--- src/rtl/lock_ctrl.sv ---
// Four-digit passcode lock: synchronized pushbuttons, entry/check FSM with
// auto-relock and a timed, blinking alarm after three failed attempts.
module lock_ctrl #(
    parameter logic [15:0] CODE          = 16'h1234,
    parameter int          RELOCK_CYCLES = 50_000_000,
    parameter int          ALARM_CYCLES  = 250_000_000,
    parameter int          BLINK_CYCLES  = 12_500_000
) (
    input  logic        clk,
    input  logic        rst_n,
    input  logic        key_enter_n,
    input  logic        key_lock_n,
    input  logic [3:0]  sw_digit,
    output logic [31:0] trigger
);

    localparam int RW = (RELOCK_CYCLES > 1) ? $clog2(RELOCK_CYCLES) : 1;
    localparam int AW = (ALARM_CYCLES  > 1) ? $clog2(ALARM_CYCLES)  : 1;
    localparam int BW = (BLINK_CYCLES  > 1) ? $clog2(BLINK_CYCLES)  : 1;

    typedef enum logic [1:0] {
        LOCKED   = 2'd0,
        CHECK    = 2'd1,
        UNLOCKED = 2'd2,
        ALARM    = 2'd3
    } state_t;

    state_t          state_r;
    logic [1:0]      enter_sync_r;
    logic [1:0]      lock_sync_r;
    logic            enter_prev_r;
    logic            lock_prev_r;
    logic [1:0]      idx_r;
    logic [1:0]      fail_cnt_r;
    logic [3:0]      digit_r [4];
    logic [RW-1:0]   relock_timer_r;
    logic [AW-1:0]   alarm_timer_r;
    logic [BW-1:0]   blink_timer_r;
    logic            blink_r;
    logic            enter_evt_s;
    logic            lock_evt_s;
    logic            code_ok_s;
    logic [1:0]      fail_next_s;

    assign enter_evt_s = enter_prev_r & ~enter_sync_r[1];
    assign lock_evt_s  = lock_prev_r  & ~lock_sync_r[1];
    assign code_ok_s   = ({digit_r[0], digit_r[1], digit_r[2], digit_r[3]} == CODE);
    assign fail_next_s = fail_cnt_r + 2'd1;

    // Key synchronizers; loading 1 on reset keeps release from looking like a press
    always_ff @(posedge clk) begin
        if (!rst_n) begin
            enter_sync_r <= 2'b11;
            lock_sync_r  <= 2'b11;
            enter_prev_r <= 1'b1;
            lock_prev_r  <= 1'b1;
        end else begin
            enter_sync_r <= {enter_sync_r[0], key_enter_n};
            lock_sync_r  <= {lock_sync_r[0], key_lock_n};
            enter_prev_r <= enter_sync_r[1];
            lock_prev_r  <= lock_sync_r[1];
        end
    end

    // Main lock FSM with its entry slots, fail counter and timers
    always_ff @(posedge clk) begin
        if (!rst_n) begin
            state_r        <= LOCKED;
            idx_r          <= 2'd0;
            fail_cnt_r     <= 2'd0;
            relock_timer_r <= '0;
            alarm_timer_r  <= '0;
            blink_timer_r  <= '0;
            blink_r        <= 1'b0;
            for (int i = 0; i < 4; i++) digit_r[i] <= 4'd0;
        end else begin
            case (state_r)
                LOCKED: begin
                    if (lock_evt_s) begin
                        idx_r <= 2'd0;
                    end else if (enter_evt_s) begin
                        digit_r[idx_r] <= sw_digit;
                        idx_r          <= idx_r + 2'd1;
                        if (idx_r == 2'd3) state_r <= CHECK;
                    end
                end
                CHECK: begin
                    if (code_ok_s) begin
                        state_r        <= UNLOCKED;
                        fail_cnt_r     <= 2'd0;
                        relock_timer_r <= '0;
                    end else begin
                        fail_cnt_r <= fail_next_s;
                        if (fail_next_s == 2'd3) begin
                            state_r       <= ALARM;
                            alarm_timer_r <= '0;
                            blink_timer_r <= '0;
                            blink_r       <= 1'b1;
                        end else begin
                            state_r <= LOCKED;
                        end
                    end
                end
                UNLOCKED: begin
                    if (lock_evt_s || relock_timer_r == RW'(RELOCK_CYCLES - 1)) begin
                        state_r        <= LOCKED;
                        relock_timer_r <= '0;
                    end else begin
                        relock_timer_r <= relock_timer_r + 1'b1;
                    end
                end
                ALARM: begin
                    if (alarm_timer_r == AW'(ALARM_CYCLES - 1)) begin
                        state_r       <= LOCKED;
                        fail_cnt_r    <= 2'd0;
                        idx_r         <= 2'd0;
                        alarm_timer_r <= '0;
                        blink_timer_r <= '0;
                        blink_r       <= 1'b0;
                    end else begin
                        alarm_timer_r <= alarm_timer_r + 1'b1;
                        if (blink_timer_r == BW'(BLINK_CYCLES - 1)) begin
                            blink_timer_r <= '0;
                            blink_r       <= ~blink_r;
                        end else begin
                            blink_timer_r <= blink_timer_r + 1'b1;
                        end
                    end
                end
                default: state_r <= LOCKED;
            endcase
        end
    end

    // Registered status word, one cycle behind the FSM state
    always_ff @(posedge clk) begin
        if (!rst_n) begin
            trigger <= 32'h0;
        end else begin
            trigger <= {26'd0, fail_cnt_r, idx_r,
                        (state_r == UNLOCKED),
                        (state_r == UNLOCKED) | ((state_r == ALARM) & blink_r)};
        end
    end

endmodule

--- config.mk ---
export PLATFORM = ihp-sg13g2
export DESIGN_NAME = lock_ctrl
export DESIGN_NICKNAME = d
export VERILOG_FILES = /design/src/rtl/lock_ctrl.sv
export SDC_FILE = /design/constraint.sdc
export NUM_CORES = 1
export LEC_CHECK = 0
export BUFFER_PORTS_ARGS = -buffer_cell sg13g2_buf_1
export CAP_MARGIN = 20
export CORE_MARGIN = 25
export CORE_UTILIZATION = 40
export CTS_BUF_LIST = sg13g2_buf_2
export DETAILED_ROUTE_END_ITERATION = 10
export GPL_TIMING_DRIVEN = 0
export PLACE_DENSITY = 0.64
export SETUP_SLACK_MARGIN = 0.4
export SYNTH_ARGS = -nofsm -noshare
export SYNTH_HDL_FRONTEND = slang
export SYNTH_SLANG_ARGS = --single-unit
--- constraint.sdc ---
create_clock -name clk -period 1.45 [get_ports clk]
set_clock_uncertainty 0.1 [all_clocks]
set_input_delay 0.2175 -clock clk [delete_from_list [all_inputs] [get_ports clk]]
set_output_delay 0.2175 -clock clk [all_outputs]
set_load 0.01 [all_outputs]
* After elaboration in Yosys (flattened, before gate mapping) *
Memories as Yosys holds them, arrays and structs flattened.
Index checks and enable logic that the tools add are counted.

storage, ports and cells
  logic and storage cells = 96
  bits in writable memories = 16
  memories kept = 1
  output and inout bits = 32
  bits in registers = 123

operators by class
  reductions and logical operators = 12
  bitwise logic cells = 7
  add/sub/neg operators = 5
  mux-type cells = 39
  equality and inequality tests = 19

memories
  name     depth  bits a word  rd ports  clocked after Yosys merged registers in  wr ports  line  text
  digit_r  4      4            4         0                                        4         35    logic [3:0] digit_r [4];

operators by type and width
  operator                                          count
  2-to-1 mux 24 bit                                 4
  2-to-1 mux 28 bit                                 3
  one-hot mux 28 bit (2 select lines)               1
  2-to-1 mux 26 bit                                 2
  one-hot mux 26 bit (2 select lines)               1
  one-hot mux 24 bit (2 select lines)               1
  adder 28 x 1 -> 28 bit (second input constant)    1
  == test 28 bit (second input constant)            1
  adder 26 x 1 -> 26 bit (second input constant)    1
  == test 26 bit (second input constant)            1
  adder 24 x 1 -> 24 bit (second input constant)    1
  == test 24 bit (second input constant)            1
  2-to-1 mux 2 bit                                  11
  == test 16 x 13 -> 1 bit (second input constant)  1
  != test 2 bit (second input constant)             8
  2-to-1 mux 1 bit                                  11
  == test 2 bit (second input constant)             4
  one-hot mux 2 bit (2 select lines)                2
  one-hot mux 2 bit (4 select lines)                1
  != test 3 bit (second input constant)             2
  AND reduction 3 bit                               2
  nonzero test 2 bit                                3
  AND reduction 5 bit                               1
  adder 2 x 1 -> 2 bit (second input constant)      2
  11 further kinds                                  16

* Depth between registers and ports, before layout *
Gate-level depths: netlist of the first run.

  word-level depth = 9
  gate-level depth with buffers = 10
  depth with buffers taken out = 6

* Worst setup path after synthesis of the first run *
Ideal clock, no wire load.

  path type = flip-flop to flip-flop
  start point = register alarm_timer_r[0]
  end point = register alarm_timer_r[7]
  arrival = 1379 ps
  path slack = -154 ps
  buffers on the path = 4
  cell stages (with the launch flop) = 11
  required time = 1225 ps
  clock period less this slack = 1604 ps
  setup time = 125 ps
  path through = dfrbpq_1 -> buf_8 -> and4_1 -> buf_8 -> nand3_1 -> nor4_2 -> nor2_2 -> o21ai_1 -> buf_8 -> buf_16 -> a21oi_2

between the ends
  cells in the longest elaborated chain, start to end = 3

ends and longest elaborated chain
  item                                                      line      text
  from (decl)                                               37        logic [AW-1:0] alarm_timer_r;
  from (signal assigned)                                    121       alarm_timer_r <= alarm_timer_r + 1'b1;
  adder 28 x 1 -> 28 bit or == test 28 bit (tied branches)  121, 113
  2-to-1 mux 28 bit *                                       113       if (alarm_timer_r == AW'(ALARM_CYCLES - 1)) begin
  one-hot mux 28 bit (2 select lines) *                     77        case (state_r)

Mark *: on every way between the ends. The rest lies on a longest branch, timed or not.
A chain may end at the register's enable or synchronous reset.

* Worst setup path in the final report of the first run *
  start point = register alarm_timer_r[3]
  end point = register blink_timer_r[22]

between the ends
  cells in the longest elaborated chain, start to end = 3

ends and longest elaborated chain
  item                                 line  text
  == test 28 bit                       113
  2-to-1 mux 24 bit                    113
  one-hot mux 24 bit (2 select lines)  77
  to (signal assigned)                 126   blink_timer_r <= blink_timer_r + 1'b1;
  to (decl)                            38    logic [BW-1:0] blink_timer_r;

No other way between the ends.

==> results of run 1 <==
synth_stat cells, types with 7 or more instances:
cell | number | area share
buf_1 | 56 | 0.036
nand4_1 | 25 | 0.024
and4_1 | 11 | 0.014
nor2b_1 | 15 | 0.012
nor2_1 | 50 | 0.032
or4_1 | 7 | 0.0089
and2_1 | 24 | 0.019
nor2_2 | 9 | 0.0086
o21ai_1 | 81 | 0.065
nand2b_1 | 17 | 0.014
nor4_1 | 12 | 0.011
nor3_1 | 10 | 0.0080
nand3_1 | 29 | 0.023
a21oi_1 | 73 | 0.058
inv_1 | 24 | 0.011
and3_1 | 8 | 0.0089
xnor2_1 | 15 | 0.019
nand2_1 | 56 | 0.036
dfrbpq_1 | 113 | 0.49
nand3b_1 | 10 | 0.011
or3_1 | 26 | 0.029
power by group through the flow:
stage	clock network, mW	registers, mW	logic [mW]
5_1_grt	1.76	4.20	0.281
3_5_place_dp	0	4.27	0.165
6_report	1.57	4.21	0.255
2_1_floorplan	0	4.27	0.124
4_1_cts	1.59	4.21	0.239
3_3_place_gp	0	4.27	0.156
sequential cells by signal, indices dropped and copies added (netlist names):
register,cells
enter_prev_r,1
fail_cnt_r,2
alarm_timer_r,28
relock_timer_r,26
lock_prev_r,1
blink_r,1
trigger,6
idx_r,2
lock_sync_r,2
digit_r,16
state_r,2
blink_timer_r,24
enter_sync_r,2
worst paths after layout:
| path | cells after the start | endpoint | slack, ps |
|---|---|---|---|
| worst max-delay path | 17 | blink_timer_r[22] | -350 |
| worst min-delay path | 4 | blink_timer_r[23] | 140 |
| worst max register to register | 17 | blink_timer_r[22] | -350 |
| worst min register to register | 1 | lock_sync_r[1] | 170 |
timing repair:
action | in CTS | in global routing
gates resized for setup | 131 | 66
hold endpoints to repair | 19 | 0
pin swaps | 53 | 58
setup endpoints to repair | 103 | 108
hold buffers | 7 | 0
setup buffers | 69 | 41
through the flow:
step                 util  area (um2)
finish              0.565       15800
global route        0.565       15800
CTS                 0.540       15100
detailed placement  0.464       13000
global placement    0.458       12800
floorplan               -       12700
routing by layer:
metal   global-route usage  share of wire  vias up
Metal1                   -              -     3137
Metal2               0.161           0.54     2626
Metal5                   0        0.00033        -
Metal3               0.108           0.43      119
Metal4             0.00211          0.025        4
area by class of cell:
| type | count | area share |
|---|---|---|
| sequential | 113 | 0.353 |
| multi-input combinational | 510 | 0.350 |
| timing repair buffer | 153 | 0.133 |
| tie | 139 | 0.0639 |
| buffer | 70 | 0.0589 |
| clock buffer | 49 | 0.0282 |
| inverter | 24 | 0.00839 |
| clock inverter | 15 | 0.00517 |
logic make-up (layout without fill, tap and decap cells):
family / Yosys count / count (layout) / share of synthesized area
XOR/XNOR: 19 / 19 / 0.0243
other: 2 / 139 / 0.00128
buffers and inverters: 94 / 311 / 0.0696
multiplexers: 5 / 5 / 0.00798
AND/OR/NAND/NOR: 320 / 320 / 0.273
flip-flops: 113 / 113 / 0.487
AO/OA/AOI/OAI: 166 / 166 / 0.137
worst max-delay path, delay by kind of cell (launching register included):
kind                   cells  cell delay (ps)
DFF                        1              220
buffers and inverters     11              780
AOI/OAI and AO/OA          1               80
and+or+nand+nor            5              510
==> summary.md, run 1 <==
| Metric | Value |
|---|---|
| Peak supply drop | 8550 uV |
| Tapcells | 0 |
| Vias post-DR | 5886 |
| Fmax | 0.555 GHz |
| First-pass GRT wire length | ~37 mm |
| Clock Latency Late Sink | 450 ps |
| WP data required | 1670 ps |
| Startpoint Class | flip-flop |
| CTS H-Tree Depth | 5 |
| Cts bufs inserted | 49 |
| Share of layout cells above drive strength 1 | 0.264 |
| Layout Cells excl Fill | between 1k and 1.5k |
| Seq/Total Area, Yosys | 0.487 |
| Die H | roughly 220 um |
| Int Pwr | ~5 mW |
| Fin. Hold Viols | 0 |
| Max cap viols | 0 |
| GP Congestion | a little under 0.5 |
| Ports | 40 |
| #FFs+latches synth | between 100 and 150 |
| Filler cell count | approximately 1.6k |
| CP max stage delay | ~220 ps |
| CP startpoint | alarm_timer_r[3] |
| Crit Path Max Fanout | 4 |
| Final Hold Slack | about 140 ps |
| Switching share of power | 0.170 |
| Drt pass-1 iters | 4 |
| Reg power frac | 0.698 |
| Row count | 44 |
| Synthesized area per cell | 15.8 um2 |
| Antenna violations before repair | 0 |
| Max-fanout violation count | 1 |
| Metal3 Routed Length | 10.6 mm |
| Crit path DAT | a little over 2000 ps |
| Final nets | roughly 1.1k |
| Root Buffer | buf_2 |
| Final wirelength | between 20 and 25 mm |
| Gr ovfl total | 0 |
| Most frequent cells in the layout | buf_1, tiehi, dfrbpq_1, buf_2, o21ai_1 |
| Unrepaired setup endpoints after global routing | yes |
| Post-place setup slack | -1090 ps |
| Total GRT Usage | 0.0666 |
| Final min period | about 1800 ps |
| Most common cell after layout, fill and taps aside | buf_1 |
| Die width | about 220 um |
| Pwr dens | about 380 nW/um2 |
| Clock buffer depth | 3 |
| CP cell instances | and4_1 -> buf_8 -> nand3_1 -> nor4_2 -> buf_2 -> nor2_2 -> buf_1 -> buf_1 -> buf_1 -> buf_2 -> buf_1 -> buf_2 -> buf_1 -> buf_1 -> buf_1 -> nand2_2 -> a221oi_1 |
| Sequential cell area | between 5000 and 6000 um2 |
| Core ar. | between 20000 and 30000 um2 |
| Total Power | a little over 6 mW |
| # diodes | 0 |
| Multi-input gate area | about 5500 um2 |
| Top FF cell, synth | dfrbpq_1 |
| Logic pwr share | 0.042 |
| Actual slew at the worst max-slew pin | around 280 ps |
| Pin count of the biggest net entering global routing | 17 |
| Final total negative setup slack | -10910 ps |
| Metal2 WL | around 13 mm |
| DP Wirelength | between 15 and 20 mm |
| Crit Reg-Reg Startpoint | alarm_timer_r[3] |
| Vias in the first global route | 5809 |
| Die ar. | approximately 48000 um2 |
| Area grow syn2layout | 38.8% |
| Setup-failing EPs final | 78 |
| P_sw | between 1 and 1.5 mW |
| Remaining antenna violation count | 0 |
| Outcome | finished, violations left |
| Slew Viols, Final | 0 |
| Mapped Area | 11400 um2 |
| Placed cells | 892 |
| CP Class | reg2reg |
| Port bufs | 12 |
| Worst min-delay path class | in2reg |
| Syn. warnings | 1 |
| DRC Markers | 0 |
| Metal4 Routed Length | between 600 and 700 um |
| Relative slew slack | 0.887 |
| Worst Slack Setup Final | -353 ps |
| Leakage power | 849 nW |
| Worst Setup End Kind | flip-flop |
| Critical path's slowest cell | dfrbpq_1 |
| Sink Count | roughly 110 |
| CTS tree | built |
| Post-DR wirelength/cell | approximately 23 um |
| DR iter-0 viols | 266 |
| Clk pwr share | 0.260 |
| Cell variety after synth | 38 |
| Failing checks | fanout limit, setup timing |
| Hold path start | rst_n |
| Vias per cell | ~5.5 |
| Initial core utilization | 0.407 |
| Fin crit share | 1.24 |
| Cell count after synthesis | 719 |
| Clock slew at the register clock pins of the worst setup and hold paths | ~50 ps |
| Most used cell, CP | buf_1 |
(Power assumes the default switching activity.)
==> inputs of run 2 (changes only) <==
==> constraint.sdc (replaced) <==
create_clock -name clk -period 1.45 [get_ports clk]
set_clock_uncertainty 0.1 [all_clocks]
set_input_delay 0.0725 -clock clk [delete_from_list [all_inputs] [get_ports clk]]
set_output_delay 0.0725 -clock clk [all_outputs]
set_load 0.01 [all_outputs]
==> summary.md, run 2 (synthesized netlist as in run 1, its figures left out) <==
| Metric | Value |
|---|---|
| Die width | 219 um (unchanged) |
| Leakage power | 848 nW (about the same) |
| Actual slew at the worst max-slew pin | 280 ps (-2.99 ps) |
| Filler cell count | 1550 (-0.45%) |
| Crit path DAT | 2010 ps (about the same) |
| Area grow syn2layout | 39.1% |
| Port bufs | 12 (unchanged) |
| Fin crit share | 1.24 (-0.00307) |
| Logic pwr share | 0.043 (about the same) |
| Failing checks | fanout limit, setup timing |
| Post-DR wirelength/cell | 22.9 um (+0.13%) |
| Unrepaired setup endpoints after global routing | yes |
| Clock slew at the register clock pins of the worst setup and hold paths | 60 ps (about the same) |
| Drt pass-1 iters | 4 (unchanged) |
| Slew Viols, Final | 0 (unchanged) |
| Largest register FFs | 28 (unchanged) |
| CTS tree | built |
| Int Pwr | 5.01 mW (about the same) |
| Final nets | 1068 (unchanged) |
| Row count | 44 (unchanged) |
| Ports | 40 (unchanged) |
| Vias per cell | 5.45 (-0.70%) |
| # diodes | 0 (unchanged) |
| Worst min-delay path class | in2reg |
| Worst Setup End Kind | flip-flop |
| Fin. Hold Viols | 0 (unchanged) |
| CP Class | reg2reg |
| Vias post-DR | 5845 (-0.70%) |
| Crit Path Max Fanout | 4 (unchanged) |
| Share of layout cells above drive strength 1 | 0.263 (-0.000932) |
| Total Power | 6.03 mW (about the same) |
| Clock Latency Late Sink | 440 ps (about the same) |
| Pwr dens | 382 nW/um2 (-0.17%) |
| Layout Cells excl Fill | 1073 (unchanged) |
| Reg power frac | 0.698 (about the same) |
| Post-place setup slack | -1090 ps (unchanged) |
| Startpoint Class | flip-flop |
| Outcome | finished, violations left |
| Most common cell after layout, fill and taps aside | buf_1 |
| Peak supply drop | 8560 uV (about the same) |
| Placed cells | 892 (unchanged) |
| Die H | 219 um (unchanged) |
| Relative slew slack | 0.888 (+0.00119) |
| Cts bufs inserted | 49 (unchanged) |
| Initial core utilization | 0.407 (unchanged) |
| Sink Count | 113 (unchanged) |
| Biggest regs | alarm_timer_r: 28 flops, relock_timer_r: 26 flops, blink_timer_r: 24 flops |
| CTS H-Tree Depth | 5 (unchanged) |
| Worst Slack Setup Final | -348 ps (+4.46 ps) |
| Final wirelength | 24.6 mm (+0.13%) |
| Final min period | 1800 ps (-4.46 ps) |
| Largest Register | alarm_timer_r |
| Pin count of the biggest net entering global routing | 17 (unchanged) |
| Setup-failing EPs final | 78 (unchanged) |
| Gr ovfl total | 0 (unchanged) |
| Root Buffer | buf_2 |
| Max cap viols | 0 (unchanged) |
| Total GRT Usage | 0.0665 (about the same) |
| Core ar. | 27900 um2 (unchanged) |
| Max-fanout violation count | 1 (unchanged) |
| Die ar. | 47800 um2 (unchanged) |
| Most frequent cells in the layout | buf_1, tiehi, dfrbpq_1, buf_2, o21ai_1 |
| Clock buffer depth | 3 (unchanged) |
| DR iter-0 viols | 301 (+13%) |
| Final Hold Slack | 71.5 ps (-63.8 ps) |
| Fmax | 0.556 GHz (+0.25%) |
| Switching share of power | 0.169 (-0.000218) |
| Remaining antenna violation count | 0 (unchanged) |
| WP data required | 1670 ps (about the same) |
| GP Congestion | 0.484 (unchanged) |
| DRC Markers | 0 (unchanged) |
| Antenna violations before repair | 0 (unchanged) |
| Layout Utilization | 0.566 (+0.000974) |
| DP Wirelength | 16.4 mm (unchanged) |
| First-pass GRT wire length | 37.1 mm (-0.12%) |
| Tapcells | 0 (unchanged) |
| P_sw | 1.02 mW (-0.12%) |
| Reg-to-reg slack, setup | -350 ps (about the same) |
| Vias in the first global route | 5804 (-0.086%) |
| Clk pwr share | 0.259 (about the same) |
==> run 2: worst max-delay path, cell delays in order (launching register included) <==
cell and delay, ps:
dfrbpq_1 220, and4_1 190, buf_8 80, nand3_1 130
nor4_2 120, buf_2 120, nor2_2 40, buf_1 60
buf_1 60, buf_1 60, buf_2 70, buf_1 60
buf_2 70, buf_1 60, buf_1 60, buf_1 70
nand2_2 30, a221oi_1 80
==> run 2: metrics by stage <==
| step | setup TNS (ps) | area [um2] |
|---|---|---|
| detailed placement | -34230 | 13000 |
| CTS | -10470 | 15100 |
| finish | -10450 | 15800 |
| global route | -17200 | 15800 |
| floorplan | -2270 | 12700 |
| global placement | -17800 | 12800 |
==> run 2: power groups by stage <==
stage / Sequential [mW] / Clock, mW / Combinational, mW
after global placement: 4.27 / 0 / 0.156
final: 4.21 / 1.56 / 0.258
after CTS: 4.21 / 1.59 / 0.239
after detailed placement: 4.27 / 0 / 0.165
after floorplan: 4.27 / 0 / 0.124
after global routing: 4.20 / 1.76 / 0.283
==> run 2: cell type report <==
cell class / instances / area, um2 / area share
buffer: 70 / 929 / 0.0588
clock buffer: 49 / 445 / 0.0281
clock inverter: 15 / 81.6 / 0.00517
inverter: 24 / 132 / 0.00838
multi-input combinational: 510 / 5540 / 0.350
sequential: 113 / 5560 / 0.352
tie: 139 / 1010 / 0.0638
timing repair buffer: 153 / 2110 / 0.133
==> run 2: final timing paths <==
kind,startpoint,endpoint,depth (start not counted)
hold / removal,key_lock_n,lock_sync_r[0],3
hold reg to reg,lock_sync_r[0],lock_sync_r[1],1
setup reg to reg,alarm_timer_r[3],blink_timer_r[22],17
setup / recovery,alarm_timer_r[3],blink_timer_r[22],17
==> run 2: routing by layer <==
| metal | routed length [um] | share of wire | vias up | track usage |
|---|---|---|---|---|
| Metal5 | 0 | 0 | - | 0 |
| Metal2 | 13300 | 0.54 | 2590 | 0.161 |
| Metal3 | 10500 | 0.43 | 120 | 0.108 |
| Metal1 | - | - | 3135 | - |
| Metal4 | 785 | 0.032 | 0 | 0.00211 |
==> run 2: what timing repair did <==
item	4_1_cts	5_1_grt
resized for setup	130	67
endpoints found under the hold margin	20	1
endpoints found under the setup margin	101	105
pin swaps	53	59
setup buffers	69	40
hold buffers	7	1
==> inputs of run 3 (changes only) <==
--- a/config.mk
+++ b/config.mk
@@ -6,7 +6,7 @@
 export NUM_CORES = 1
 export LEC_CHECK = 0
 export BUFFER_PORTS_ARGS = -buffer_cell sg13g2_buf_1
-export CAP_MARGIN = 20
+export CAP_MARGIN = 10
 export CORE_MARGIN = 25
 export CORE_UTILIZATION = 40
 export CTS_BUF_LIST = sg13g2_buf_2
==> constraint.sdc (replaced) <==
create_clock -name clk -period 1.45 [get_ports clk]
set_clock_uncertainty 0.1 [all_clocks]
set_input_delay 0.29 -clock clk [delete_from_list [all_inputs] [get_ports clk]]
set_output_delay 0.29 -clock clk [all_outputs]
set_load 0.01 [all_outputs]
==> summary.md, run 3 (synthesized netlist as in run 1, its figures left out) <==
| Metric | Value |
|---|---|
| Fin crit share | 1.30 (+0.0597) |
| Vias in the first global route | 6005 (+3.5%) |
| Clock buffer depth | 3 (unchanged) |
| Relative slew slack | 0.886 (-0.00239) |
| Setup-failing EPs final | 80 (+2.6%) |
| Filler cell count | 1569 (+1.2%) |
| Drt pass-1 iters | 4 (unchanged) |
| Antenna violations before repair | 0 (unchanged) |
| Metal2 WL | 13.2 mm (-0.90%) |
| Die ar. | 47800 um2 (unchanged) |
| Share of layout cells above drive strength 1 | 0.247 (-0.0154) |
| Pin count of the biggest net entering global routing | 17 (unchanged) |
| Worst Slack Setup Final | -435 ps (-86.5 ps) |
| Actual slew at the worst max-slew pin | 286 ps (+6.00 ps) |
| Global-route Metal2 utilization | 0.166 (+0.00431) |
| Fin. Hold Viols | 0 (unchanged) |
| Metal3 Routed Length | 10.6 mm (+0.54%) |
| Vias post-DR | 5858 (+0.22%) |
| Tapcells | 0 (unchanged) |
| Multi-input gate area | 5500 um2 (-0.62%) |
| Busiest grt layer | Metal2 |
| Worst Setup End Kind | flip-flop |
| Largest register FFs | 28 (unchanged) |
| CTS tree | built |
| Layout Utilization | 0.559 (-0.00721) |
| Startpoint Class | flip-flop |
| Post-DR wirelength/cell | 22.9 um (-0.26%) |
| Ports | 40 (unchanged) |
| Worst min-delay path class | reg2reg |
| # diodes | 0 (unchanged) |
| Sequential cell area | 5550 um2 (-0.23%) |
| First-pass GRT wire length | 37.9 mm (+2.2%) |
| Peak supply drop | 5910 uV (-31%) |
| DR iter-0 viols | 225 (-25%) |
| Port bufs | 12 (unchanged) |
| DRC Markers | 0 (unchanged) |
| Vias per cell | 5.45 (about the same) |
| Placed cells | 892 (unchanged) |
| Crit Path Max Fanout | 2 (-2) |
| Biggest regs | alarm_timer_r: 28 flops, relock_timer_r: 26 flops, blink_timer_r: 24 flops |
| Metal4 Routed Length | 830 um (+5.7%) |
| Row count | 44 (unchanged) |
| CP Class | reg2reg |
| Post-DP Area | 13000 um2 (about the same) |
| Final Hold Slack | 169 ps (+97.4 ps) |
| Area grow syn2layout | 37.3% |
| Max-fanout violation count | 1 (unchanged) |
| Unrepaired setup endpoints after global routing | yes |
| Logic pwr share | 0.041 (-0.002) |
| Slew Viols, Final | 0 (unchanged) |
| GP Congestion | 0.478 (-1.3%) |
| Largest Register | alarm_timer_r |
| Failing checks | fanout limit, setup timing |
| Final nets | 1070 (+0.19%) |
| Initial core utilization | 0.407 (unchanged) |
| Clk pwr share | 0.260 (about the same) |
| Die width | 219 um (unchanged) |
| GR Util Metal3 | 0.108 (about the same) |
| Root Buffer | buf_2 |
| CP cell instances | buf_8 -> and4_1 -> buf_8 -> nand3_1 -> nor4_2 -> nor2_2 -> buf_1 -> buf_2 -> buf_2 -> buf_1 -> buf_1 -> buf_1 -> buf_1 -> buf_1 -> buf_1 -> nand2_2 -> a221oi_1 |
| Fmax | 0.531 GHz (-4.6%) |
| Reg power frac | 0.699 (about the same) |
| Post-place setup slack | -1050 ps (+37.7 ps) |
| Switching share of power | 0.170 (+0.000322) |
| Final wirelength | 24.6 mm (about the same) |
| Most common cell after layout, fill and taps aside | buf_1 |
| Final total negative setup slack | -15470 ps (-5020 ps) |
| Clock slew at the register clock pins of the worst setup and hold paths | 50 ps (about the same) |
| Most frequent cells in the layout | buf_1, tiehi, dfrbpq_1, buf_2, o21ai_1 |
| Max cap viols | 0 (unchanged) |
| Total Power | 6.02 mW (-0.14%) |
| CP max stage delay | 210 ps (about the same) |
| Outcome | finished, violations left |
| Gr ovfl total | 0 (unchanged) |
| Total GRT Usage | 0.0672 (+0.000666) |
| Grt Metal4 use | 0.000734 (-0.00138) |
| Crit path DAT | 2090 ps (+80 ps) |
| Pwr dens | 386 nW/um2 (+1.2%) |
| CTS H-Tree Depth | 5 (unchanged) |
| Leakage power | 854 nW (+0.70%) |
| Core ar. | 27900 um2 (unchanged) |
| Die H | 219 um (unchanged) |
| DP Wirelength | 16.3 mm (-0.52%) |
| P_sw | 1.02 mW (about the same) |
| Int Pwr | 5.00 mW (-0.17%) |
| Critical path's slowest cell | nor4_2 |
| Sink Count | 113 (unchanged) |
| WP data required | 1660 ps (about the same) |
| Final Cell Area | 15600 um2 (-1.3%) |
| Final min period | 1880 ps (+86.5 ps) |
| Clock Latency Late Sink | 440 ps (about the same) |
| Layout Cells excl Fill | 1075 (+0.19%) |
| Cts bufs inserted | 49 (unchanged) |
| Most used cell, CP | buf_1 |
| Remaining antenna violation count | 0 (unchanged) |
[run 3: changes by cell type in the layout (fill, tap and decap cells not counted), sizes merged]
| cell | delta |
|---|---|
| buf | +3 |
| dlygate4sd3 | -1 |
[run 3: critical path: cells and delay by family, from the launching register on]
family / cells / cell delay, ps
AOI/OAI and AO/OA: 1 / 70
buffers and inverters: 11 / 780
DFF: 1 / 200
and+or+nand+nor: 5 / 600
[run 3: layout make-up]
type                       count  share of cell area
multi-input combinational    510               0.353
timing repair buffer         155               0.129
sequential                   113               0.356
clock buffer                  49              0.0285
buffer                        70              0.0557
inverter                      24             0.00849
tie                          139              0.0646
clock inverter                15             0.00523
[run 3: metal layers]
layer   vias up  part of all wire
Metal1     3132                 -
Metal2     2587              0.54
Metal3      139              0.43
Metal4        0             0.034
Metal5        -                 0
[run 3: power groups by stage]
stage               registers, mW  logic (mW)  clock network, mW
global route                 4.20       0.275               1.77
floorplan                    4.27       0.124                  0
detailed placement           4.27       0.165                  0
global placement             4.27       0.156                  0
CTS                          4.20       0.206               1.59
finish                       4.21       0.249               1.57
[run 3: path summary, 6_finish.rpt]
| path | slack (ps) | start | end | depth (start not counted) |
|---|---|---|---|---|
| worst max-delay path | -430 | alarm_timer_r[0] | blink_timer_r[22] | 17 |
| worst min-delay path | 170 | enter_sync_r[0] | enter_sync_r[1] | 1 |
| worst max register to register | -430 | alarm_timer_r[0] | blink_timer_r[22] | 17 |
| worst min register to register | 170 | enter_sync_r[0] | enter_sync_r[1] | 1 |
[run 3: what timing repair did]
action,4_1_cts,5_1_grt
hold buffers,7,0
setup buffers,85,27
endpoints found under the hold margin,14,0
pin swaps,52,39
endpoints found under the setup margin,108,108
gates resized for setup,124,59
